==> config.mk <==
export PLATFORM = asap7
export DESIGN_NAME = output_arbiter_flat
export DESIGN_NICKNAME = d
export VERILOG_FILES = /design/src/rtl/output_ctrl_pkg.sv /design/src/rtl/output_arbiter_if.sv /design/src/rtl/arb_rr2.sv /design/src/rtl/output_arbiter.sv /design/src/flat_wrapper.sv
export SDC_FILE = /design/constraint.sdc
export NUM_CORES = 1
export LEC_CHECK = 0
export BUFFER_PORTS_ARGS = -buffer_cell BUFx4_ASAP7_75t_R
export CAP_MARGIN = 20
export CORE_MARGIN = 1
export CORE_UTILIZATION = 49
export CORNER = TC
export CTS_CLUSTER_SIZE = 14
export DETAILED_ROUTE_END_ITERATION = 10
export GPL_ROUTABILITY_DRIVEN = 1
export GPL_TIMING_DRIVEN = 0
export HOLD_SLACK_MARGIN = 2.0
export PLACE_DENSITY = 0.74
export SYNTH_ARGS = -nofsm -noshare
export SYNTH_HDL_FRONTEND = slang
export SYNTH_SLANG_ARGS = --single-unit
==> constraint.sdc <==
# times in ps, capacitances in fF
create_clock -name i_SYS_CLOCK -period 300 [get_ports i_SYS_CLOCK]
set_input_delay 15 -clock i_SYS_CLOCK [delete_from_list [all_inputs] [get_ports i_SYS_CLOCK]]
set_output_delay 15 -clock i_SYS_CLOCK [all_outputs]
set_load 1 [all_outputs]
==> src/rtl/output_ctrl_pkg.sv <==
// Shared types and defaults for the display output arbiter: state encoding,
// timing defaults and the display data width.
package output_ctrl_pkg;

    localparam int DATA_W = 24;
    localparam int BUS_W  = 32;

    localparam int unsigned HOLD_CYCLES_DEF  = 32'h20000;
    localparam int unsigned CLEAR_CYCLES_DEF = 4;

    typedef enum logic [1:0] {
        ST_IDLE  = 2'd0,
        ST_HOLD  = 2'd1,
        ST_ACK   = 2'd2,
        ST_CLEAR = 2'd3
    } state_t;

    // Display bus carries the 24-bit value zero-extended to 32 bits.
    function automatic logic [BUS_W-1:0] pad_bus(input logic [DATA_W-1:0] data);
        return {{(BUS_W - DATA_W){1'b0}}, data};
    endfunction

endpackage

==> src/rtl/output_arbiter_if.sv <==
// Requester / display-side signal bundle of the output arbiter.
// master = requesters and display, slave = the arbiter itself.
interface output_arbiter_if;
    import output_ctrl_pkg::*;

    logic              i_REQ_0;
    logic [DATA_W-1:0] i_DATA_0;
    logic              o_ACK_0;
    logic              i_REQ_1;
    logic [DATA_W-1:0] i_DATA_1;
    logic              o_ACK_1;
    logic              i_CLR_REQ;
    logic [BUS_W-1:0]  o_BUS;
    logic              o_READ_BUS;
    logic              o_CLEAR_n;
    logic              o_BUSY;
    logic              o_OWNER;

    modport master (
        output i_REQ_0, i_DATA_0, i_REQ_1, i_DATA_1, i_CLR_REQ,
        input  o_ACK_0, o_ACK_1, o_BUS, o_READ_BUS, o_CLEAR_n, o_BUSY, o_OWNER
    );

    modport slave (
        input  i_REQ_0, i_DATA_0, i_REQ_1, i_DATA_1, i_CLR_REQ,
        output o_ACK_0, o_ACK_1, o_BUS, o_READ_BUS, o_CLEAR_n, o_BUSY, o_OWNER
    );

endinterface

==> src/rtl/arb_rr2.sv <==
// Two-way round-robin grant: a lone request wins outright, on contention
// the requester named by prio wins. Purely combinational, one-hot grant.
module arb_rr2 (
    input  logic [1:0] req,
    input  logic       prio,
    output logic [1:0] grant
);

    generate
        for (genvar gi = 0; gi < 2; gi++) begin : g_grant
            assign grant[gi] = req[gi] & (~req[1 - gi] | (prio == 1'(gi)));
        end
    endgenerate

endmodule

==> src/rtl/output_arbiter.sv <==
// Arbitrates two display writers and a clear strobe onto one display bus,
// holding each write for HOLD_CYCLES and each clear for CLEAR_CYCLES.
module output_arbiter
    import output_ctrl_pkg::*;
#(
    parameter int unsigned HOLD_CYCLES  = HOLD_CYCLES_DEF,
    parameter int unsigned CLEAR_CYCLES = CLEAR_CYCLES_DEF
) (
    input  logic          i_SYS_CLOCK,
    input  logic          i_RESET,
    output_arbiter_if.slave bus
);

    localparam logic [31:0] HOLD_LAST  = 32'(HOLD_CYCLES - 1);
    localparam logic [31:0] CLEAR_LAST = 32'(CLEAR_CYCLES - 1);

    state_t            state_reg;
    logic [31:0]       cnt_reg;
    logic [31:0]       cnt_next;
    logic [DATA_W-1:0] data_reg;
    logic              prio_reg;
    logic              clr_pend_reg;
    logic              owner_reg;

    logic [1:0]        req_vec;
    logic [1:0]        grant_vec;
    logic              grant_idx;
    logic [1:0]        ack_vec;

    assign req_vec   = {bus.i_REQ_1, bus.i_REQ_0};
    assign grant_idx = grant_vec[1];

    arb_rr2 u_arb (
        .req   (req_vec),
        .prio  (prio_reg),
        .grant (grant_vec)
    );

    // Saturating increment so the counter can never wrap inside a state.
    assign cnt_next = (cnt_reg == 32'hFFFF_FFFF) ? cnt_reg : cnt_reg + 32'd1;

    always_ff @(posedge i_SYS_CLOCK) begin
        if (i_RESET) begin
            state_reg    <= ST_IDLE;
            cnt_reg      <= '0;
            data_reg     <= '0;
            prio_reg     <= 1'b0;
            clr_pend_reg <= 1'b0;
            owner_reg    <= 1'b0;
        end else begin
            // Clear strobes seen while busy are remembered (collapsed) and
            // serviced at the next IDLE, so a write is never cut short.
            if (state_reg != ST_IDLE && bus.i_CLR_REQ) begin
                clr_pend_reg <= 1'b1;
            end

            case (state_reg)
                ST_IDLE: begin
                    cnt_reg <= '0;
                    if (bus.i_CLR_REQ || clr_pend_reg) begin
                        state_reg    <= ST_CLEAR;
                        clr_pend_reg <= 1'b0;
                    end else if (|grant_vec) begin
                        state_reg <= ST_HOLD;
                        owner_reg <= grant_idx;
                        prio_reg  <= ~grant_idx;
                        data_reg  <= grant_idx ? bus.i_DATA_1 : bus.i_DATA_0;
                    end
                end
                ST_HOLD: begin
                    if (cnt_reg == HOLD_LAST) begin
                        state_reg <= ST_ACK;
                        cnt_reg   <= '0;
                    end else begin
                        cnt_reg <= cnt_next;
                    end
                end
                ST_ACK: begin
                    state_reg <= ST_IDLE;
                    cnt_reg   <= '0;
                end
                ST_CLEAR: begin
                    if (cnt_reg == CLEAR_LAST) begin
                        state_reg <= ST_IDLE;
                        cnt_reg   <= '0;
                    end else begin
                        cnt_reg <= cnt_next;
                    end
                end
                default: begin
                    state_reg <= ST_IDLE;
                    cnt_reg   <= '0;
                end
            endcase
        end
    end

    generate
        for (genvar gi = 0; gi < 2; gi++) begin : g_ack
            assign ack_vec[gi] = (state_reg == ST_ACK) && (owner_reg == 1'(gi));
        end
    endgenerate

    assign bus.o_ACK_0    = ack_vec[0];
    assign bus.o_ACK_1    = ack_vec[1];
    assign bus.o_BUS      = pad_bus(data_reg);
    assign bus.o_READ_BUS = (state_reg == ST_HOLD);
    assign bus.o_CLEAR_n  = (state_reg != ST_CLEAR);
    assign bus.o_BUSY     = (state_reg != ST_IDLE);
    assign bus.o_OWNER    = owner_reg;

endmodule
==> src/flat_wrapper.sv <==
// flat-port wrapper written by rule: the top's interface ports become plain ports
module output_arbiter_flat import output_ctrl_pkg::*;
#(
    parameter int unsigned HOLD_CYCLES  = HOLD_CYCLES_DEF,
    parameter int unsigned CLEAR_CYCLES = CLEAR_CYCLES_DEF
)
  (i_SYS_CLOCK, i_RESET, bus_i_REQ_0, bus_i_DATA_0, bus_i_REQ_1, bus_i_DATA_1, bus_i_CLR_REQ, bus_o_ACK_0, bus_o_ACK_1, bus_o_BUS, bus_o_READ_BUS, bus_o_CLEAR_n, bus_o_BUSY, bus_o_OWNER);
  output_arbiter_if bus_i ();
  input  logic i_SYS_CLOCK;
  input  logic i_RESET;
  input wire logic [$bits(bus_i.i_REQ_0)-1:0] bus_i_REQ_0;
  input wire logic [$bits(bus_i.i_DATA_0)-1:0] bus_i_DATA_0;
  input wire logic [$bits(bus_i.i_REQ_1)-1:0] bus_i_REQ_1;
  input wire logic [$bits(bus_i.i_DATA_1)-1:0] bus_i_DATA_1;
  input wire logic [$bits(bus_i.i_CLR_REQ)-1:0] bus_i_CLR_REQ;
  output wire logic [$bits(bus_i.o_ACK_0)-1:0] bus_o_ACK_0;
  output wire logic [$bits(bus_i.o_ACK_1)-1:0] bus_o_ACK_1;
  output wire logic [$bits(bus_i.o_BUS)-1:0] bus_o_BUS;
  output wire logic [$bits(bus_i.o_READ_BUS)-1:0] bus_o_READ_BUS;
  output wire logic [$bits(bus_i.o_CLEAR_n)-1:0] bus_o_CLEAR_n;
  output wire logic [$bits(bus_i.o_BUSY)-1:0] bus_o_BUSY;
  output wire logic [$bits(bus_i.o_OWNER)-1:0] bus_o_OWNER;
  assign bus_i.i_REQ_0 = bus_i_REQ_0;
  assign bus_i.i_DATA_0 = bus_i_DATA_0;
  assign bus_i.i_REQ_1 = bus_i_REQ_1;
  assign bus_i.i_DATA_1 = bus_i_DATA_1;
  assign bus_i.i_CLR_REQ = bus_i_CLR_REQ;
  assign bus_o_ACK_0 = bus_i.o_ACK_0;
  assign bus_o_ACK_1 = bus_i.o_ACK_1;
  assign bus_o_BUS = bus_i.o_BUS;
  assign bus_o_READ_BUS = bus_i.o_READ_BUS;
  assign bus_o_CLEAR_n = bus_i.o_CLEAR_n;
  assign bus_o_BUSY = bus_i.o_BUSY;
  assign bus_o_OWNER = bus_i.o_OWNER;
  output_arbiter #(.HOLD_CYCLES(HOLD_CYCLES), .CLEAR_CYCLES(CLEAR_CYCLES)) u_core (.i_SYS_CLOCK(i_SYS_CLOCK), .i_RESET(i_RESET), .bus(bus_i));
endmodule
==> flow_summary.ini, run 1 <==
[global_routing]
grt_pass1_vias = 3757
grt_start_max_net_pins = 11
m3_usage_pct = 19.05
gr-max-usage-layer = M2
gr-usage-m2_pct = 22.53
use_m4_pct = 2.378
grt_pass1_wl_um = 1737
grt_usage_pct = 9.805
grt_overflow = 0

[setup_path]
crit_path_end_kind = flip-flop
cp_data_arrival_time_ps = 354
required_ps = 351
cp_max_fo = 6
worst_setup_path_start_kind = flip-flop
crit_type = reg2reg

[timing]
whs_ps = 11.60
relSlewSlack_pct = 80.16
rsz0062_at_grt = true
min_period_ps = 303.0
setup_violations = 2
hold_viol = 0
max_freq_mhz = 3300
tns_ps = -3.397
setup_ws_ps = -3.031
slew_viol_final = 0
worst_pin_slew_ps = 63.48
period_share_pct = 101.0
skew_ps = 6.187

[routing]
routedWlPerCell_um = 1.832
ant_nets = 0
drtPass1Iterations = 4
via_count = 3979
vias_per_cell = 6.744
post-route-drc-count = 0
dr.first_iter.drc_count = 96
wl_um = 1081

[yosys]
ys_types = 29
synth.cell_area_um2 = 44.88
ys_seq_elements = 61
yosysSeqAreaShare_pct = 39.64
yosys_warnings = 1
syn_avg_cell_area_um2 = 0.1344
yosys.area_share.adder_pct = 0
synth-compound-area-share_pct = 22.38
synth_comb_area_leader = simple AND/OR/NAND/NOR gates
yosys.area_share.simple_pct = 23.78
synth_xor_area_share_pct = 5.718
synthCells = 334

[power_and_ir_drop]
peakVddDrop_v = 0.003258
pwr_density_cell_nw_per_um2 = 9489
cellLeakagePower_nw = 70.42

[run_status]
status = complete, but fails checks
violations = negative setup slack

[finish]
final_cell_count_no_fill = 590
most-common-layout-cells = BUFx4, BUFx2, DFFHQNx1
fin_nets = 569
largest_reg_flops = 32
drive_gt1_share_pct = 61.15
synthToLayoutAreaGrowth_pct = 43.11
diodes = 0
final_common_cell = BUFx4

[place]
dp_worst_setup_slack_ps = -28.48
port-buffer-count = 82
place.gp.congestion = 0.5505
hpwl_um = 729.5
place_inst = 493

[floorplanning]
core_area_um2 = 89.81
io_pins = 91
row_count = 35
fp.dieH_um = 11.57
start_util_pct = 49.97
dieArea_um2 = 133.9
die_x_um = 11.57

[flow_run]
drv_cap = 0

[clock_network]
cts.sinks = 61
clock_latency_ps = 63
cts_inserted_buffers = 9
cts.reportedPaths.clkPinSlew_ps = 32
htreeDepth = 3
cts_tree = built
ctsLongestPathBuffers = 2
root_buffer = BUFx2

[hold_path]
hold_path_class = in2reg
cells in the mapped netlist, drive strengths merged:
cell     n  area share [%]
XOR2    12             4.3
AOI211   1            0.39
TIELO    1           0.097
AOI21    4             1.0
OAI21    8             2.1
NOR2    12             2.3
OA21    25             5.7
OR3     12             2.3
OAI22    1            0.32
AO222   24             9.4
INV     36             3.5
AND3     6             1.2
AO211    1            0.52
XNOR2    4             1.4
NAND2    7             1.4
AO32     2            0.52
AO21     7             1.4
BUF     29             4.9
AND2    32             6.2
OR4     20             4.6
OR2      6             1.2
AND5     4             1.0
AOI22    1            0.32
OR5      4             1.0
AND4    11             2.5
DFFHQN  61              40
OA211    3            0.78
worst paths after layout:
| kind | from | end | slack [ps] | cells after the start |
|---|---|---|---|---|
| worst max-delay path | u_core.cnt_reg[16] | u_core.cnt_reg[28] | -3 | 7 |
| worst max register to register | u_core.cnt_reg[16] | u_core.cnt_reg[28] | -3 | 7 |
| worst min register to register | u_core.cnt_reg[24] | u_core.cnt_reg[24] | 69 | 2 |
| worst min-delay path | bus_i_REQ_0 | u_core.state_reg[0] | 12 | 3 |
critical path: stages, from the launching register on:
cell and delay, ps:
DFFHQNx2 71, OR4x1 37, OR5x1 51, BUFx6f 23
OR4x2 50, BUFx6f 22, OAI21x1 11, AND3x1 26
timing repair:
| action | CTS | global route |
|---|---|---|
| hold buffers | 47 | 5 |
| setup buffers | 23 | 7 |
| pin swaps | 5 | 5 |
| endpoints found under the setup margin | 47 | 42 |
| endpoints found under the hold margin | 27 | 5 |
| resized for setup | 6 | 9 |
where the power goes:
part	switching, mW	internal (mW)	total (mW)
Combinational	0.0668	0.103	0.170
Clock	0.0884	0.0803	0.169
Sequential	0.00560	0.265	0.270
Total	0.161	0.449	0.609
through the flow:
stage	instance area, um^2	util, %	total power [mW]
global route	64.22	71.51	0.6261
global placement	55.68	62.00	0.4275
CTS	62.85	69.98	0.6058
detailed placement	55.68	62.00	0.4277
finish	64.22	71.51	0.6094
floorplan	45.27	-	0.3725
layer usage:
layer  up-vias  wire length, um  share of wire [%]
M7           -                0                  0
M6           0                0                  0
M5           0               69                6.4
M4          86               95                8.8
M3         281              499                 46
M2        2054              417                 39
M1        1558                -                  -
area by class of cell:
type                       instances  area, um^2
timing repair buffer             164       14.96
buffer                            29       2.610
tie                                8      0.3499
clock buffer                      13       1.385
clock inverter                     2      0.1458
multi-input combinational        207       23.36
inverter                          36       1.575
sequential                        61       17.80
fill                             458       25.59
tap                               70       2.041
logic make-up (layout without fill, tap and decap cells):
group,count (synthesis),count (layout)
AND/OR/NAND/NOR,114,114
AO/OA/AOI/OAI,77,77
buffers and inverters,65,244
flip-flops,61,61
XOR/XNOR,16,16
other,1,8
(Power assumes the default switching activity.)
==> inputs of run 2 (changes only) <==
CORE_UTILIZATION = 54   (was 49)
PLACE_DENSITY = 0.78   (was 0.74)
clock period = 342 ps   (was 300 ps; I/O delays follow)
==> run 2 against run 1 <==
Effect of this change:
- the run now ends clean
- sequential share of layout area grew 1.5 points
- routed wire length is 6.0% lower
- global-route usage down 0.29 points
- utilization is 3.9 points higher
- die area shrank 7.7%
- clock skew about the same
- maximum frequency is 9.5% lower
- power fell by 15%
- via count down 5.4%
- clock-buffer cell count up 1
- sequential power fell by 11%
- flip-flop and latch count is the same
==> flow_summary.ini, run 2 (synthesis results as in run 1) <==
[clock_network]
cts_inserted_buffers = 9
ctsLongestPathBuffers = 2
root_buffer = BUFx2
cts.reportedPaths.clkPinSlew_ps = 31
htreeDepth = 3
cts_tree = built
clock_latency_ps = 63
cts.sinks = 61

[power_and_ir_drop]
pwr_density_cell_nw_per_um2 = 8457
cellLeakagePower_nw = 62.62
peakVddDrop_v = 0.002372
p_total_mw = 0.5152

[setup_path]
worstPathCellList = OR4x1 -> OR5x1 -> BUFx6f -> OR4x2 -> OA21x2 -> OA211x2
worst_setup_path_start_kind = flip-flop
critical-path-top-delay-family = simple AND/OR/NAND/NOR gates
cp_max_fo = 9
cp_data_arrival_time_ps = 392
crit_slowest_cell = DFFHQNx1
crit_type = reg2reg
crit_path_end_kind = flip-flop
crit_buf_inv = 1
required_ps = 399
cpPeakStageDelay_ps = 68

[routing]
vias_per_cell = 6.747
ant_nets = 0
m2_length_um = 361
wl_m4_um = 86
drtPass1Iterations = 4
via_count = 3765
wl_m3_um = 490
wl_um = 1016
dr.first_iter.drc_count = 110
routedWlPerCell_um = 1.821
post-route-drc-count = 0

[timing]
skew_ps = 6.171
hold_viol = 0
relSlewSlack_pct = 80.22
max_freq_mhz = 2985
slew_viol_final = 0
period_share_pct = 97.96
setup_violations = 0
worst_pin_slew_ps = 63.29
rsz0062_at_grt = true
setup_ws_ps = 6.989
min_period_ps = 335.0

[floorplanning]
start_util_pct = 55.52
row_count = 33
io_pins = 91
die_x_um = 11.12
dieArea_um2 = 123.6
fp.dieH_um = 11.12
core_area_um2 = 80.83

[finish]
diodes = 0
largest_reg_flops = 32
synthToLayoutAreaGrowth_pct = 35.74
final_common_cell = BUFx2
drive_gt1_share_pct = 58.74
stdcell_area_um2 = 60.92
fin_nets = 542
most-common-layout-cells = BUFx2, BUFx4, DFFHQNx1
final_cell_count_no_fill = 558

[place]
place.gp.congestion = 0.5381
port-buffer-count = 82
place_inst = 489
dp_worst_setup_slack_ps = 10.90
place_area_um2 = 55.48
hpwl_um = 717.9

[run_status]
status = complete, no violations

[global_routing]
grt_usage_pct = 9.511
grt_overflow = 0
grt_start_max_net_pins = 11
grt_pass1_wl_um = 1511
grt_pass1_vias = 3418

[flow_run]
drv_cap = 0

[hold_path]
hold_path_class = in2reg
run 2: changes by cell type in the layout (fill, tap and decap cells not counted):
cell    change
BUFx3      -27
BUFx2      +10
BUFx6f      -7
INVx3       -2
AND2x2      +1
AND2x4      -1
AO21x1      +1
AO21x2      -1
BUFx10      -1
BUFx4f      -1
run 2: timing repair:
action	CTS	global route
endpoints found under the hold margin	2	24
resized for setup	0	1
setup buffers	0	3
endpoints found under the setup margin	0	4
hold buffers	4	48
run 2: final cells by class:
class	count	area [um^2]
clock buffer	14	1.371
buffer	29	2.187
fill	388	19.92
multi-input combinational	207	23.28
tap	66	1.925
inverter	36	1.575
tie	8	0.3499
sequential	61	17.80
timing repair buffer	137	12.42
run 2: stage by stage:
step	hold slack, ps	TNS (ps)	util [%]
5_1_grt	10.99	-0.1464	75.36
3_5_place_dp	38.59	0	68.63
6_report	13.47	0	75.36
3_3_place_gp	39.01	0	68.63
2_1_floorplan	12.79	0	-
4_1_cts	2.042	0	70.69
run 2: path summary, 6_finish.rpt:
check / from / endpoint / slack [ps] / cells after the start
max: u_core.cnt_reg[10] / u_core.cnt_reg[27] / 7 / 6
min: bus_i_REQ_0 / u_core.state_reg[0] / 13 / 3
max reg2reg: u_core.cnt_reg[10] / u_core.cnt_reg[27] / 7 / 6
min reg2reg: u_core.cnt_reg[12] / u_core.cnt_reg[12] / 72 / 2
run 2: layer usage:
metal	share of wire, %	up-vias	global-route usage, %
M7	0	-	0
M6	0	0	0
M5	7.6	0	5.936
M4	8.5	79	3.494
M3	48	233	17.31
M2	36	1950	20.28
M1	-	1503	-
run 2: worst min-delay path, cell delays in order:
cell    delay [ps]
BUFx4           23
OR3x1           26
AO32x1          25
run 2: where the power goes:
part	internal [mW]	switching (mW)	total [mW]
sequential	0.233	0.00860	0.241
clock	0.0640	0.0724	0.136
combinational	0.0849	0.0526	0.138
==> inputs of run 3 (changes only) <==
--- a/config.mk
+++ b/config.mk
@@ -8,13 +8,15 @@
 export BUFFER_PORTS_ARGS = -buffer_cell BUFx4_ASAP7_75t_R
 export CAP_MARGIN = 20
+export CELL_PAD_IN_SITES_DETAIL_PLACEMENT = 1
+export CELL_PAD_IN_SITES_GLOBAL_PLACEMENT = 2
 export CORE_MARGIN = 1
-export CORE_UTILIZATION = 54
+export CORE_UTILIZATION = 34
 export CORNER = TC
-export CTS_CLUSTER_SIZE = 14
+export CTS_CLUSTER_SIZE = 16
 export DETAILED_ROUTE_END_ITERATION = 10
 export GPL_ROUTABILITY_DRIVEN = 1
 export GPL_TIMING_DRIVEN = 0
 export HOLD_SLACK_MARGIN = 2.0
-export PLACE_DENSITY = 0.78
+export PLACE_DENSITY = 0.77
 export SYNTH_ARGS = -nofsm -noshare
 export SYNTH_HDL_FRONTEND = slang
==> constraint.sdc (replaced) <==
# times in ps, capacitances in fF
create_clock -name i_SYS_CLOCK -period 342 [get_ports i_SYS_CLOCK]
set_input_delay 34.2 -clock i_SYS_CLOCK [delete_from_list [all_inputs] [get_ports i_SYS_CLOCK]]
set_output_delay 34.2 -clock i_SYS_CLOCK [all_outputs]
set_load 1 [all_outputs]
==> run 3 against run 2 <==
Effect of this change:
- cell area decreased by 4.9%
- critical path type unchanged
- utilization decreased by 31 points
- maximum frequency increased by 0.34%
- final cell count decreased by 5.7%
- worst hold slack got worse by 6.0 ps
- critical path depth unchanged
==> flow_summary.ini, run 3 (synthesis results as in run 1) <==
[run_status]
status = complete, no violations

[timing]
tns_ps = 0
min_period_ps = 333.9
relSlewSlack_pct = 79.69
max_freq_mhz = 2995
skew_ps = 3.538
slew_viol_final = 0
setup_violations = 0
rsz0062_at_grt = false
worst_pin_slew_ps = 64.99
period_share_pct = 97.63
hold_viol = 0

[routing]
wl_um = 1099
drtPass1Iterations = 4
post-route-drc-count = 0
routedWlPerCell_um = 2.089
via_count = 3533
vias_per_cell = 6.717
ant_nets = 0
dr.first_iter.drc_count = 39

[global_routing]
grt_pass1_wl_um = 1739
grt_usage_pct = 7.584
grt_start_max_net_pins = 11
grt_pass1_vias = 3445
grt_overflow = 0

[floorplanning]
start_util_pct = 34.57
die_x_um = 13.49
row_count = 42
core_area_um2 = 129.8
io_pins = 91
dieArea_um2 = 181.9
fp.dieH_um = 13.49

[setup_path]
crit_type = reg2reg
required_ps = 399
cp_data_arrival_time_ps = 391
crit_path_end_kind = flip-flop
cp_max_fo = 9
worst_setup_path_start_kind = flip-flop

[finish]
most-common-layout-cells = BUFx4, DFFHQNx1, INVx1
drive_gt1_share_pct = 53.85
final_common_cell = BUFx4
stdcell_area_um2 = 57.96
diodes = 0
synthToLayoutAreaGrowth_pct = 29.14
largest_reg_flops = 32
fin_util_pct = 44.64
fin_nets = 491

[clock_network]
clock_latency_ps = 61
cts.reportedPaths.clkPinSlew_ps = 19
cts_tree = built
cts.sinks = 61
cts_inserted_buffers = 9
root_buffer = BUFx4
htreeDepth = 3
ctsLongestPathBuffers = 2

[power_and_ir_drop]
peakVddDrop_v = 0.002644
p_sw_mw = 0.1327
power_frac_comb_pct = 24.5
p_clk_share_pct = 29.5
seq_power_share_pct = 45.9
switching_share_pct = 25.30
pwr_density_cell_nw_per_um2 = 9051
internal_power_mw = 0.3918
cellLeakagePower_nw = 59.12

[hold_path]
hold_path_class = in2reg

[place]
port-buffer-count = 82
place_area_um2 = 56.00
place.gp.congestion = 0.5463
hpwl_um = 824.4

[flow_run]
drv_cap = 0
-- run 3: worst max-delay path, cell delays in order (launching register included) --
cell and delay [ps]:
DFFHQNx1 67, OR4x1 58, OR5x1 56, BUFx6f 24, OR4x2 57, OA21x2 30, OA211x2 35
-- run 3: final cells by class --
cell class,instances,area [um^2]
buffer,29,2.187
tie,8,0.3499
inverter,36,1.575
timing repair buffer,86,8.704
sequential,61,17.79
clock buffer,15,1.618
fill,826,71.86
multi-input combinational,207,23.28
tap,84,2.449
-- run 3: worst paths after layout --
path | cells past startpoint | start | slack [ps] | end
max | 6 | u_core.cnt_reg[11] | 8 | u_core.cnt_reg[27]
min | 3 | i_RESET | 7 | u_core.prio_reg
min reg2reg | 1 | u_core.prio_reg | 62 | u_core.prio_reg
max reg2reg | 6 | u_core.cnt_reg[11] | 8 | u_core.cnt_reg[27]
-- run 3: per-stage QoR --
stage          total power, mW  hold slack (ps)  cells  setup slack (ps)
2_1_floorplan           0.3268            29.89    341             26.94
3_5_place_dp            0.3766            57.72    507             7.684
6_report                0.5246            7.462    526             8.113
4_1_cts                 0.5279            5.624    523             6.979
3_3_place_gp            0.3763            57.43    507             10.68
5_1_grt                 0.5438            4.496    526            0.4882
-- run 3: per-layer routing --
metal  routed length, um  vias up  share of wire (%)  global-route usage [%]
M3                   480      160                 44                   13.73
M2                   511     1931                 46                   18.68
M4                    73       40                6.6                   1.943
M1                     -     1402                  -                       -
M7                     0        -                  0                       0
M6                     0        0                  0                       0
M5                    34        0                3.1                   2.909
-- run 3: power groups by stage --
stage	registers [mW]	clock network [mW]	logic (mW)
CTS	0.242	0.159	0.127
detailed placement	0.250	0	0.126
finish	0.241	0.155	0.129
global placement	0.250	0	0.126
floorplan	0.249	0	0.0775
global route	0.241	0.166	0.136
-- run 3: what timing repair did --
item / 4_1_cts / 5_1_grt
resized for setup: 0 / 0
setup buffers: 0 / 3
setup endpoints to repair: 0 / 2
hold endpoints to repair: 1 / 0
hold buffers: 1 / 0
